File: src/rtl/stream_range_tracker.sv
// Streaming extremes tracker: collects up to FRAME_LEN samples per frame and
// presents max, min, range and count on a registered valid/ready output.
module stream_range_tracker #(
  parameter int WIDTH     = 8,
  parameter int FRAME_LEN = 3,
  parameter int SIGNED    = 0,
  localparam int CW       = $clog2(FRAME_LEN + 1)
) (
  input  logic             clk,
  input  logic             rst_n,
  input  logic             clear,
  input  logic [WIDTH-1:0] in_data,
  input  logic             in_valid,
  input  logic             in_last,
  output logic             in_ready,
  output logic [WIDTH-1:0] out_max,
  output logic [WIDTH-1:0] out_min,
  output logic [WIDTH:0]   out_diff,
  output logic [CW-1:0]    out_count,
  output logic             out_valid,
  input  logic             out_ready
);

  typedef enum logic [1:0] {
    EMPTY = 2'd0,
    ACCUM = 2'd1,
    HOLD  = 2'd2
  } state_e;

  state_e           state_q, state_d;
  logic [WIDTH-1:0] max_q, max_d;
  logic [WIDTH-1:0] min_q, min_d;
  logic [WIDTH:0]   diff_q, diff_d;
  logic [CW-1:0]    count_q, count_d;

  function automatic logic greater(input logic [WIDTH-1:0] a, input logic [WIDTH-1:0] b);
    if (SIGNED != 0) greater = ($signed(a) > $signed(b));
    else             greater = (a > b);
  endfunction

  // Widen by one bit so the signed extremes subtract without overflow.
  function automatic logic [WIDTH:0] widen(input logic [WIDTH-1:0] a);
    widen = {((SIGNED != 0) ? a[WIDTH-1] : 1'b0), a};
  endfunction

  always_comb begin
    state_d = state_q;
    max_d   = max_q;
    min_d   = min_q;
    count_d = count_q;
    if (clear) begin
      state_d = EMPTY;
    end else begin
      case (state_q)
        EMPTY: begin
          if (in_valid) begin
            max_d   = in_data;
            min_d   = in_data;
            count_d = CW'(1);
            state_d = (in_last || (FRAME_LEN == 1)) ? HOLD : ACCUM;
          end
        end
        ACCUM: begin
          if (in_valid) begin
            if (greater(in_data, max_q)) max_d = in_data;
            if (greater(min_q, in_data)) min_d = in_data;
            count_d = count_q + CW'(1);
            state_d = (in_last || (count_d == CW'(FRAME_LEN))) ? HOLD : ACCUM;
          end
        end
        HOLD: begin
          if (out_ready) state_d = EMPTY;
        end
        default: state_d = EMPTY;
      endcase
    end
    diff_d = widen(max_d) - widen(min_d);
  end

  always_ff @(posedge clk or negedge rst_n) begin
    if (!rst_n) begin
      state_q <= EMPTY;
      max_q   <= '0;
      min_q   <= '0;
      diff_q  <= '0;
      count_q <= '0;
    end else begin
      state_q <= state_d;
      max_q   <= max_d;
      min_q   <= min_d;
      diff_q  <= diff_d;
      count_q <= count_d;
    end
  end

  assign in_ready  = (state_q != HOLD);
  assign out_valid = (state_q == HOLD);
  assign out_max   = max_q;
  assign out_min   = min_q;
  assign out_diff  = diff_q;
  assign out_count = count_q;

endmodule

File: config.mk
export PLATFORM = ihp-sg13g2
export DESIGN_NAME = stream_range_tracker
export DESIGN_NICKNAME = d
export VERILOG_FILES = /design/src/rtl/stream_range_tracker.sv
export SDC_FILE = /design/constraint.sdc
export NUM_CORES = 1
export LEC_CHECK = 0
export BUFFER_PORTS_ARGS = -buffer_cell sg13g2_buf_1
export CORE_ASPECT_RATIO = 0.75
export CORE_UTILIZATION = 57
export CTS_BUF_LIST = sg13g2_buf_2
export DETAILED_ROUTE_END_ITERATION = 12
export GPL_TIMING_DRIVEN = 0
export PLACE_DENSITY = 0.83
export SLEW_MARGIN = 20
export SYNTH_ARGS = -nofsm -noshare
export SYNTH_HDL_FRONTEND = slang
export SYNTH_SLANG_ARGS = --single-unit
export TNS_END_PERCENT = 20
File: constraint.sdc
create_clock -name clk -period 4.05 [get_ports clk]
set_input_delay 0.81 -clock clk [delete_from_list [all_inputs] [get_ports clk]]
set_output_delay 0.81 -clock clk [all_outputs]
set_load 0.05 [all_outputs]
== Word level (Yosys, flattened, before mapping) ==
Index checks and enable logic that the tools add are counted.

* Register bits after elaboration: 29
* Latch bits: 0
* RAM bits: 0
* Memory bits (read-only): 0
* Output and inout bits: 29
* Logic and storage cells: 44
* Memories kept: 0

* $add $sub $neg: 2
* Multipliers: 0
* Div/mod/pow operators: 0
* $lt $le $gt $ge: 2
* Equal/unequal tests: 9
* Shift-type cells: 0
* Multiplexer cells: 20
* Bitwise operators: 1
* Reduce and logical (&&, ||, !) cells: 5

{| class="wikitable"
|+ Operators by type and width
! cell !! number
|-
| $mux 8 || 8
|-
| $pmux 8 s2 || 2
|-
| $gt 8x8->1 || 2
|-
| $mux 2 || 8
|-
| $sub 8x8->9 || 1
|-
| $ne 2x2->1 const B || 3
|-
| $ne 3x3->1 const B || 2
|-
| $pmux 2 s3 || 1
|-
| $eq 2x2->1 const B || 2
|-
| $pmux 2 s2 || 1
|-
| $reduce_and 4->1 || 1
|-
| $ne 3x2->1 const B || 1
|-
| $reduce_and 3->1 || 1
|-
| $add 2x1->2 const B || 1
|-
| $eq 2x1->1 const B || 1
|-
| $logic_not 2->1 || 1
|-
| $reduce_bool 2->1 || 1
|-
| $logic_or 1x1->1 || 1
|-
| $not 1->1 || 1
|}

== Longest topological paths before layout ==
Gate-level depths: netlist of the first run.

* Word-level depth: 7
* Depth in mapped cells: 16

== Least setup slack after synthesis of the first run ==
OpenSTA, ideal clock, no wires.

* Kind: input to register
* Start point: input port in_data[7]
* End point: register diff_q[8] (netlist: out_diff[8])
* Setup time: 116 ps
* Data arrival time: 2499 ps
* Slack: 1435 ps
* Stages: 13
* Cell sequence: xnor2_1 > nand3_1 > or4_1 > o21ai_1 > and2_1 > buf_8 > mux2_2 > nor3_2 > a221oi_1 > or4_1 > and3_1 > a221oi_1 > or3_1

* Word-level cells in the longest chain between the ends: 6
* Elaborated cells on any way between the ends: 13

{| class="wikitable"
|+ Ends and longest elaborated chain
! what !! line !! source
|-
| start: declaration || 12 || <nowiki>input logic [WIDTH-1:0] in_data,</nowiki>
|-
| $gt 8x8->1 || 38 || <nowiki>else greater = (a > b);</nowiki>
|-
| $mux 8 || 65 || <nowiki>if (greater(in_data, max_q)) max_d = in_data;</nowiki>
|-
| $mux 8 || 64 || <nowiki>if (in_valid) begin</nowiki>
|-
| $pmux 8 s2 || 54 || <nowiki>case (state_q)</nowiki>
|-
| $mux 8 || 51 || <nowiki>if (clear) begin</nowiki>
|-
| net max_d[2] || 31 || <nowiki>logic [WIDTH-1:0] max_q, max_d;</nowiki>
|-
| $sub 8x8->9 || 77 || <nowiki>diff_d = widen(max_d) - widen(min_d);</nowiki>
|-
| net diff_d[8] || 33 || <nowiki>logic [WIDTH:0] diff_q, diff_d;</nowiki>
|-
| end signal: assignment || 91 || <nowiki>diff_q <= diff_d;</nowiki>
|-
| end: declaration || 33 ||
|}

The timed path passes the listed nets, and every way through them passes these cells.
A chain may end at the register's enable or synchronous reset.

== Worst setup path after layout of the first run ==
* Start point: input port in_data[0]
* End point: register diff_q[7] (netlist: out_diff[7])

The elaborated chain is that of the path after synthesis.

==> impl_metrics.yaml, run 1 <==
setup_path:
  worstSetupEndpointType: "flip-flop"
  crit_type: "in -> reg"
  worstReg2RegEnd: "out_diff[7]"
  startpoint_type: "input pin"
  required_ns: 4.19
  r2r_cells: 13
  cp.arrival_ns: 3.03
  rr_startpoint: "out_max[7]"
  cp_max_fo: 8
  r2r_slack_ns: 1.67
clocking:
  cts_hold_buf: 0
  clkSlewWorstSetupHoldPaths_ns: 0.05
  cts_tree: "done"
  cts.sinks: 29
  clock_path_buffers: 2
  cts_resized: 0
  cts-root-buf: "buf_2"
  cts_buffers: 9
  clk_latency_ns: 0.24
  cts.htree.levels: 3
  post-cts-setup-buffers: 0
synthesis:
  syn_avg_cell_area_um2: 15.0
  syn_area_mm2: 0.00360
  netlist-cell-type-count: 32
  yosys_warnings: 1
  postSynthCellCount: 240
  ys.flop_type: "dfrbpq_1"
  synth_fp_nets: 254
  ys_seq_area_share_pct: 39.4
  synth_seq_cells: 29
timing:
  max_freq_mhz: 346
  drv_fanout: 0
  rsz0062_at_grt: "no"
  relSlewSlack_pct: 86.2
  min_period_ns: 2.89
  post-route-period-util_pct: 71.4
  finalMaxSlewViolations: 0
  worst_pin_slew_ns: 0.345
  fin_setup_tns_ns: 0
  fin_skew_ns: 0.00734
  setup_viol: 0
  finalHoldViolations: 0
route:
  dr.pass1.iters: 4
  wl_metal2_um: 3460
  wl_metal3_um: 3190
  wl_um: 6830
  drt_iter0_markers: 90
  wl_per_cell_um: 22.8
  vias: 1797
  wl_metal4_um: 183
  antenna_left: 0
  top_layer: "Metal4"
  avgViaCountPerCell: 5.99
  drc_errors: 0
finish:
  layout_common_cells: "48 x buf_1, 29 x dfrbpq_1, 26 x inv_1, 21 x xnor2_1, 18 x nand2b_1"
  fin_area_mm2: 0.00405
  seq_area_mm2: 0.00142
  area_growth_pct: 12.4
  layout-drive-gt1-share_pct: 7.33
  layout_commonest_cell: "buf_1"
  multi_input_area_mm2: 0.00195
  fill_cells: 304
  antenna_cells: 0
  fin_nets: 313
grt:
  antenna_found_initial: 0
  grt_pass1_wl_um: 10800
  grt_pass1_vias: 1820
  grt-ovfl-total: 0
  track_usage_pct: 7.55
  grt_max_degree: 9
floorplan:
  initial_core_util_pct: 61.5
  taps: 0
  dieHeight_um: 104
  dieArea_mm2: 0.0132
  fp.dieW_um: 127
  ioPinCount: 43
  coreArea_mm2: 0.00586
  rows: 17
min_path:
  holdPathStages: 2
  min_path_type: "reg -> reg"
  hold_start: "out_count[1]"
  holdPathEnd: "out_count[1]"
pwr:
  ir_drop_mv: 2.01
  p_leak_nw: 131
  p_per_area_mw_per_mm2: 275
flow_run:
  drv_cap: 0
place:
  hpwl_um: 5390
  io_buffers: 38
  place_congestion: 0.491
  postPlaceCellArea_mm2: 0.00395
outcome:
  outcome: "finished, final reports clean"
==> final cells by class <==
type | count | area share [%]
multi-input combinational | 181 | 48.2
clock inverter | 3 | 0.403
inverter | 23 | 3.09
buffer | 7 | 2.55
sequential | 29 | 35.1
clock buffer | 9 | 2.02
timing repair buffer | 48 | 8.61
==> routing by layer <==
layer	track usage, %	vias up
Metal5	0	-
Metal2	17.3	807
Metal1	-	955
Metal3	13.0	35
Metal4	0.397	0
==> cell usage after synthesis, types with 3 or more instances <==
library cell  number  area [um^2]
a21o_1             6         76.2
a21oi_1           16          145
a221oi_1           5         72.6
a22oi_1            4         43.4
and2_1             6         54.4
buf_2              3         27.2
dfrbpq_1          29         1420
inv_1             23          125
mux2_1             8          145
nand2_1           16          116
nand2b_1          18          163
nand3_1            6         54.4
nand4_1            4         43.5
nor2_1            14          102
nor2b_1           13          118
nor3_1             7         63.5
o21ai_1           15          136
or3_1              3         38.1
or4_1              3         43.5
xnor2_1           21          305
==> worst max-delay path: stages <==
cell,delay (ns)
buf_2,0.06
buf_1,0.17
xnor2_1,0.14
nand4_1,0.16
nor4_2,0.19
a21oi_1,0.21
and2_1,0.14
buf_8,0.09
mux2_2,0.18
nor3_2,0.05
a221oi_1,0.23
or3_1,0.17
nand3_1,0.19
a21o_1,0.16
and3_1,0.07
==> worst max path at each step <==
| stage | slack [ns] | end | cells after the start | from |
|---|---|---|---|---|
| 2_1_floorplan | 1.44 | out_diff[8] | 13 | in_data[7] |
| 3_3_place_gp | 1.08 | out_diff[7] | 14 | in_data[7] |
| 3_5_place_dp | 0.94 | out_diff[7] | 15 | in_data[0] |
| 4_1_cts | 1.20 | out_diff[7] | 15 | in_data[0] |
| 5_1_grt | 1.05 | out_diff[7] | 15 | in_data[0] |
| 6_report | 1.16 | out_diff[7] | 15 | in_data[0] |
==> sequential cells by signal (all words and copies together), names as in the netlist <==
signal / count
out_max: 8
state_q: 2
out_count: 2
out_min: 8
out_diff: 9
==> through the flow <==
stage / utilization, % / worst slack (ns) / power, mW / hold WS (ns) / instances
floorplan: - / 1.44 / 0.901 / 0.320 / 240
global placement: 66.2 / 1.08 / 0.995 / 0.326 / 278
detailed placement: 67.4 / 0.943 / 1.01 / 0.335 / 288
CTS: 69.1 / 1.20 / 1.12 / 0.350 / 300
global route: 69.1 / 1.05 / 1.18 / 0.379 / 300
finish: 69.1 / 1.16 / 1.11 / 0.355 / 300
==> kinds of logic after synthesis <==
logic type	synth area share, %
flops	39.4
compound gates	13.5
simple gates	26.8
buf+inv	6.35
xor+xnor	9.27
mux	4.58
==> power breakdown <==
group	internal, mW	total [mW]	switching (mW)
logic	0.158	0.460	0.302
registers	0.501	0.538	0.0373
clock network	0.0456	0.114	0.0683
total	0.705	1.11	0.407
Note: power is estimated with default switching activity, not from simulation.
==> inputs of run 2 (changes only) <==
CORE_UTILIZATION = 52   (was 57)
PLACE_DENSITY = 0.79   (was 0.83)
clock period = 2.59 ns   (was 4.05 ns; I/O delays follow)
==> run 2 against run 1 <==
Against the previous run: combinational power grew 58%; utilization shrank 6.1 points; clock power grew 58%; clock-buffer cell count is the same; global-route usage shrank 0.21 points; clock skew is essentially flat; critical path depth is the same; via count shrank 2.0%.
==> impl_metrics.yaml, run 2 (synthesis gave the netlist of run 1 again) <==
timing:
  post-route-period-util_pct: 94.4
  finalMaxSlewViolations: 0
  min_period_ns: 2.44
  relSlewSlack_pct: 87.7
  postLayoutSetupSlackWorst_ns: 0.146
  max_freq_mhz: 409
  finalHoldViolations: 0
  rsz0062_at_grt: "no"
  fin_skew_ns: 0.00775
  setup_viol: 0
  worst_pin_slew_ns: 0.308
  fin_setup_tns_ns: 0
  drv_fanout: 0
setup_path:
  startpoint: "in_data[1]"
  cp_slowest_stage_delay_ns: 0.24
  crit_type: "in -> reg"
  cp_max_fo: 8
  worstSetupEndpointType: "flip-flop"
  cp.arrival_ns: 2.58
  critPathSlowestCell: "or4_1"
  crit_chain: "buf_4 -> buf_1 -> xnor2_1 -> nand3_1 -> nor3_1 -> nor3_1 -> a21o_1 -> buf_2 -> a22oi_1 -> a21o_1 -> a221oi_1 -> or4_1 -> and3_1 -> a221oi_1 -> or3_1"
  startpoint_type: "input pin"
  r2r_slack_ns: 0.31
  rr_startpoint: "out_max[7]"
  required_ns: 2.73
clocking:
  clkSlewWorstSetupHoldPaths_ns: 0.05
  cts_buffers: 9
  cts.sinks: 29
  cts_tree: "done"
  clk_latency_ns: 0.25
  cts.htree.levels: 3
  clock_path_buffers: 2
  cts-root-buf: "buf_2"
route:
  drt_iter0_markers: 118
  wl_metal4_um: 242
  wl_per_cell_um: 22.6
  drc_errors: 0
  dr.pass1.iters: 4
  wl_um: 6860
  vias: 1761
  wl_metal3_um: 3300
  antenna_left: 0
  wl_metal2_um: 3320
  avgViaCountPerCell: 5.79
grt:
  grt_pass1_wl_um: 11200
  metal2_usage_pct: 17.3
  grt-ovfl-total: 0
  grt_max_degree: 9
  use_metal3_pct: 12.4
  grt.busiest_layer: "Metal2"
  antenna_found_initial: 0
  track_usage_pct: 7.34
  grt_pass1_vias: 1815
  grt_use_metal4_pct: 0.501
finish:
  area_growth_pct: 13.6
  largest_reg_flops: 9
  fill_cells: 369
  fin_nets: 317
  layout_common_cells: "50 x buf_1, 29 x dfrbpq_1, 26 x inv_1, 21 x xnor2_1, 18 x nand2b_1"
  layout-drive-gt1-share_pct: 8.55
  layout_commonest_cell: "buf_1"
  antenna_cells: 0
pwr:
  p_per_area_mw_per_mm2: 428
  ir_drop_mv: 3.18
  p_leak_nw: 165
floorplan:
  fp.dieW_um: 131
  dieHeight_um: 107
  taps: 0
  rows: 18
  dieArea_mm2: 0.0140
  initial_core_util_pct: 55.4
  ioPinCount: 43
  coreArea_mm2: 0.00650
min_path:
  hold_start: "out_count[1]"
  min_path_type: "reg -> reg"
flow_run:
  drv_cap: 0
place:
  place_congestion: 0.505
  io_buffers: 38
  hpwl_um: 5420
  pre_cts_slack_ns: -0.220
outcome:
  outcome: "finished, final reports clean"
[run 2: cell type report]
cell class                 instances  area [um^2]  area share [%]
inverter                          23          125            3.06
buffer                             7          103            2.53
multi-input combinational        181         1960            48.0
timing repair buffer              52          381            9.31
clock buffer                       9         81.6            2.00
sequential                        29         1420            34.7
clock inverter                     3         16.3           0.399
[run 2: what timing repair did]
item,in CTS,in global routing
setup buffers,0,4
gates resized for setup,0,3
endpoints found under the setup margin,0,3
hold buffers,0,0
[run 2: report_power, final]
group	internal [mW]	switching, mW	total [mW]
sequential	0.783	0.0598	0.843
clock	0.0712	0.108	0.180
combinational	0.253	0.475	0.728
total	1.11	0.643	1.75
[run 2: metal layers]
| layer | part of all wire, % | vias to the layer above |
|---|---|---|
| Metal2 | 48 | 757 |
| Metal4 | 3.5 | 2 |
| Metal1 | - | 966 |
| Metal5 | 0.015 | - |
| Metal3 | 48 | 36 |
[run 2: path summary, 6_finish.rpt]
check / end / depth (start not counted)
max reg2reg: out_diff[8] / 12
max in group asynchronous: out_max[1] / 3
min: out_count[1] / 2
min reg2reg: out_count[1] / 2
max: out_diff[8] / 15
min in group asynchronous: out_max[4] / 3
[run 2: critical path: cells and delay by family]
| kind | cells | cell delay (ns) |
|---|---|---|
| buffers and inverters | 3 | 0.35 |
| AOI/OAI and AO/OA | 5 | 0.73 |
| xor gates and xnor gates | 1 | 0.14 |
| and+or+nand+nor | 6 | 0.83 |
[run 2: per-stage QoR]
step	hold slack [ns]	utilization, %	power (mW)	cell area (um^2)	instances
floorplan	0.320	-	1.41	3600	240
global placement	0.328	59.7	1.56	3880	278
detailed placement	0.331	60.8	1.57	3950	288
CTS	0.361	62.3	1.75	4050	300
global route	0.378	63.0	1.85	4090	304
finish	0.358	63.0	1.75	4090	304
==> inputs of run 3 (changes only) <==
GPL_TIMING_DRIVEN = 1   (was 0)
==> run 3 against run 2 <==
Against the previous run: clock-buffer cell count is the same; sequential power about the same; routed wire length up 1.2%; flip-flop and latch count unchanged; global-route usage rose by 0.24 points; die area is the same; setup slack better by 0.041 ns; clock power shrank 2%; worst hold slack worse by 0.017 ns; clock skew increased by 0.00097 ns; maximum frequency grew 1.7%; critical path depth decreased by 2.
==> impl_metrics.yaml, run 3 (synthesis gave the netlist of run 1 again) <==
finish:
  layout_commonest_cell: "buf_1"
  fin_cells: 307
  layout_common_cells: "60 x buf_1, 29 x dfrbpq_1, 26 x inv_1, 21 x xnor2_1, 18 x nand2b_1"
  fill_cells: 362
  fin_area_mm2: 0.00405
  antenna_cells: 0
  multi_input_area_mm2: 0.00195
  seq_area_mm2: 0.00142
  area_growth_pct: 12.4
  post-route-util_pct: 62.3
  fin_nets: 320
  largest_reg_flops: 9
  layout-drive-gt1-share_pct: 5.54
clocking:
  cts_resized: 0
  post-cts-setup-buffers: 0
  clock_path_buffers: 2
  cts.htree.levels: 3
  cts_buffers: 9
  cts.sinks: 29
  clkSlewWorstSetupHoldPaths_ns: 0.05
  cts_tree: "done"
  clk_latency_ns: 0.24
  cts_hold_buf: 0
  cts-root-buf: "buf_2"
floorplan:
  ioPinCount: 43
  rows: 18
  dieHeight_um: 107
  initial_core_util_pct: 55.4
  coreArea_mm2: 0.00650
  dieArea_mm2: 0.0140
  taps: 0
  fp.dieW_um: 131
route:
  vias: 1822
  drt_iter0_markers: 161
  avgViaCountPerCell: 5.93
  wl_per_cell_um: 22.6
  wl_um: 6940
  drc_errors: 0
  antenna_left: 0
  dr.pass1.iters: 4
outcome:
  outcome: "finished, final reports clean"
pwr:
  p_per_area_mw_per_mm2: 431
  p_leak_nw: 169
  ir_drop_mv: 4.88
grt:
  antenna_found_initial: 0
  grt_pass1_wl_um: 11500
  track_usage_pct: 7.58
  grt_max_degree: 9
  grt_pass1_vias: 1909
  grt-ovfl-total: 0
timing:
  fin_skew_ns: 0.00872
  setup_viol: 0
  finalHoldViolations: 0
  rsz0062_at_grt: "no"
  post-route-period-util_pct: 92.8
  max_freq_mhz: 416
  finalMaxSlewViolations: 0
  relSlewSlack_pct: 88.7
  min_period_ns: 2.40
  worst_pin_slew_ns: 0.283
  fin_setup_tns_ns: 0
  drv_fanout: 0
setup_path:
  startpoint: "in_data[6]"
  required_ns: 2.72
  r2r_cells: 12
  cp_max_fo: 5
  crit_type: "in -> reg"
  endpoint: "out_diff[7]"
  startpoint_type: "input pin"
  rr_startpoint: "out_max[7]"
  r2r_slack_ns: 0.31
  worstReg2RegEnd: "out_diff[7]"
  cp.arrival_ns: 2.54
  worstSetupEndpointType: "flip-flop"
place:
  hpwl_um: 5730
  io_buffers: 42
  placed_cells: 295
  postPlaceCellArea_mm2: 0.00395
  place_congestion: 0.505
flow_run:
  drv_cap: 0
min_path:
  min_path_type: "reg -> reg"
-- run 3: cell count changes in the layout (fill, tap and decap cells not counted) --
cell / previous run / this run
a21oi_1: 14 / 16
a21oi_2: 3 / 1
buf_1: 50 / 60
buf_2: 14 / 11
buf_4: 2 / 0
buf_8: 2 / 0
-- run 3: worst min-delay path by stage --
stage	startpoint	end	slack (ns)	cells after the start
after floorplan	state_q[1]	state_q[0]	0.32	2
after global placement	state_q[0]	out_count[1]	0.32	2
after detailed placement	state_q[0]	out_count[1]	0.33	2
after CTS	state_q[0]	out_count[1]	0.35	2
after global routing	state_q[0]	out_count[1]	0.38	2
final	state_q[0]	out_count[1]	0.34	2
-- run 3: layout make-up --
class                           instances  share of cell area (%)
Clock inverter                          3                   0.403
Multi-Input combinational cell        181                    48.2
Inverter                               23                    3.09
Timing Repair Buffer                   62                    11.2
Sequential cell                        29                    35.1
Clock buffer                            9                    2.02
-- run 3: per-layer routing --
metal / track usage (%) / up-vias / wire, um
Metal2: 18.5 / 820 / 3450
Metal1: - / 967 / -
Metal5: 0 / - / 0
Metal4: 0 / 0 / 187
Metal3: 12.7 / 35 / 3300
-- run 3: metrics by stage --
stage,hold slack [ns],total power [mW],setup slack (ns)
6_report,0.342,1.74,0.186
5_1_grt,0.378,1.85,0.0882
4_1_cts,0.345,1.76,0.202
3_5_place_dp,0.332,1.58,-0.0588
3_3_place_gp,0.316,1.57,-0.0515
2_1_floorplan,0.320,1.41,0.267
-- run 3: worst max-delay path, stage by stage --
cell and delay, ns:
buf_1 0.10, nand2b_1 0.09, nand3_1 0.16, or4_1 0.27
o21ai_1 0.15, and2_1 0.22, a21oi_2 0.13, a21o_1 0.17
a221oi_1 0.21, or3_1 0.17, nand3_1 0.15, a21o_1 0.14
and3_1 0.07
-- run 3: where the power goes --
part           total [mW]  internal [mW]  switching (mW)
Clock               0.176         0.0713           0.104
Combinational       0.724          0.248           0.476
Sequential          0.845          0.783          0.0613
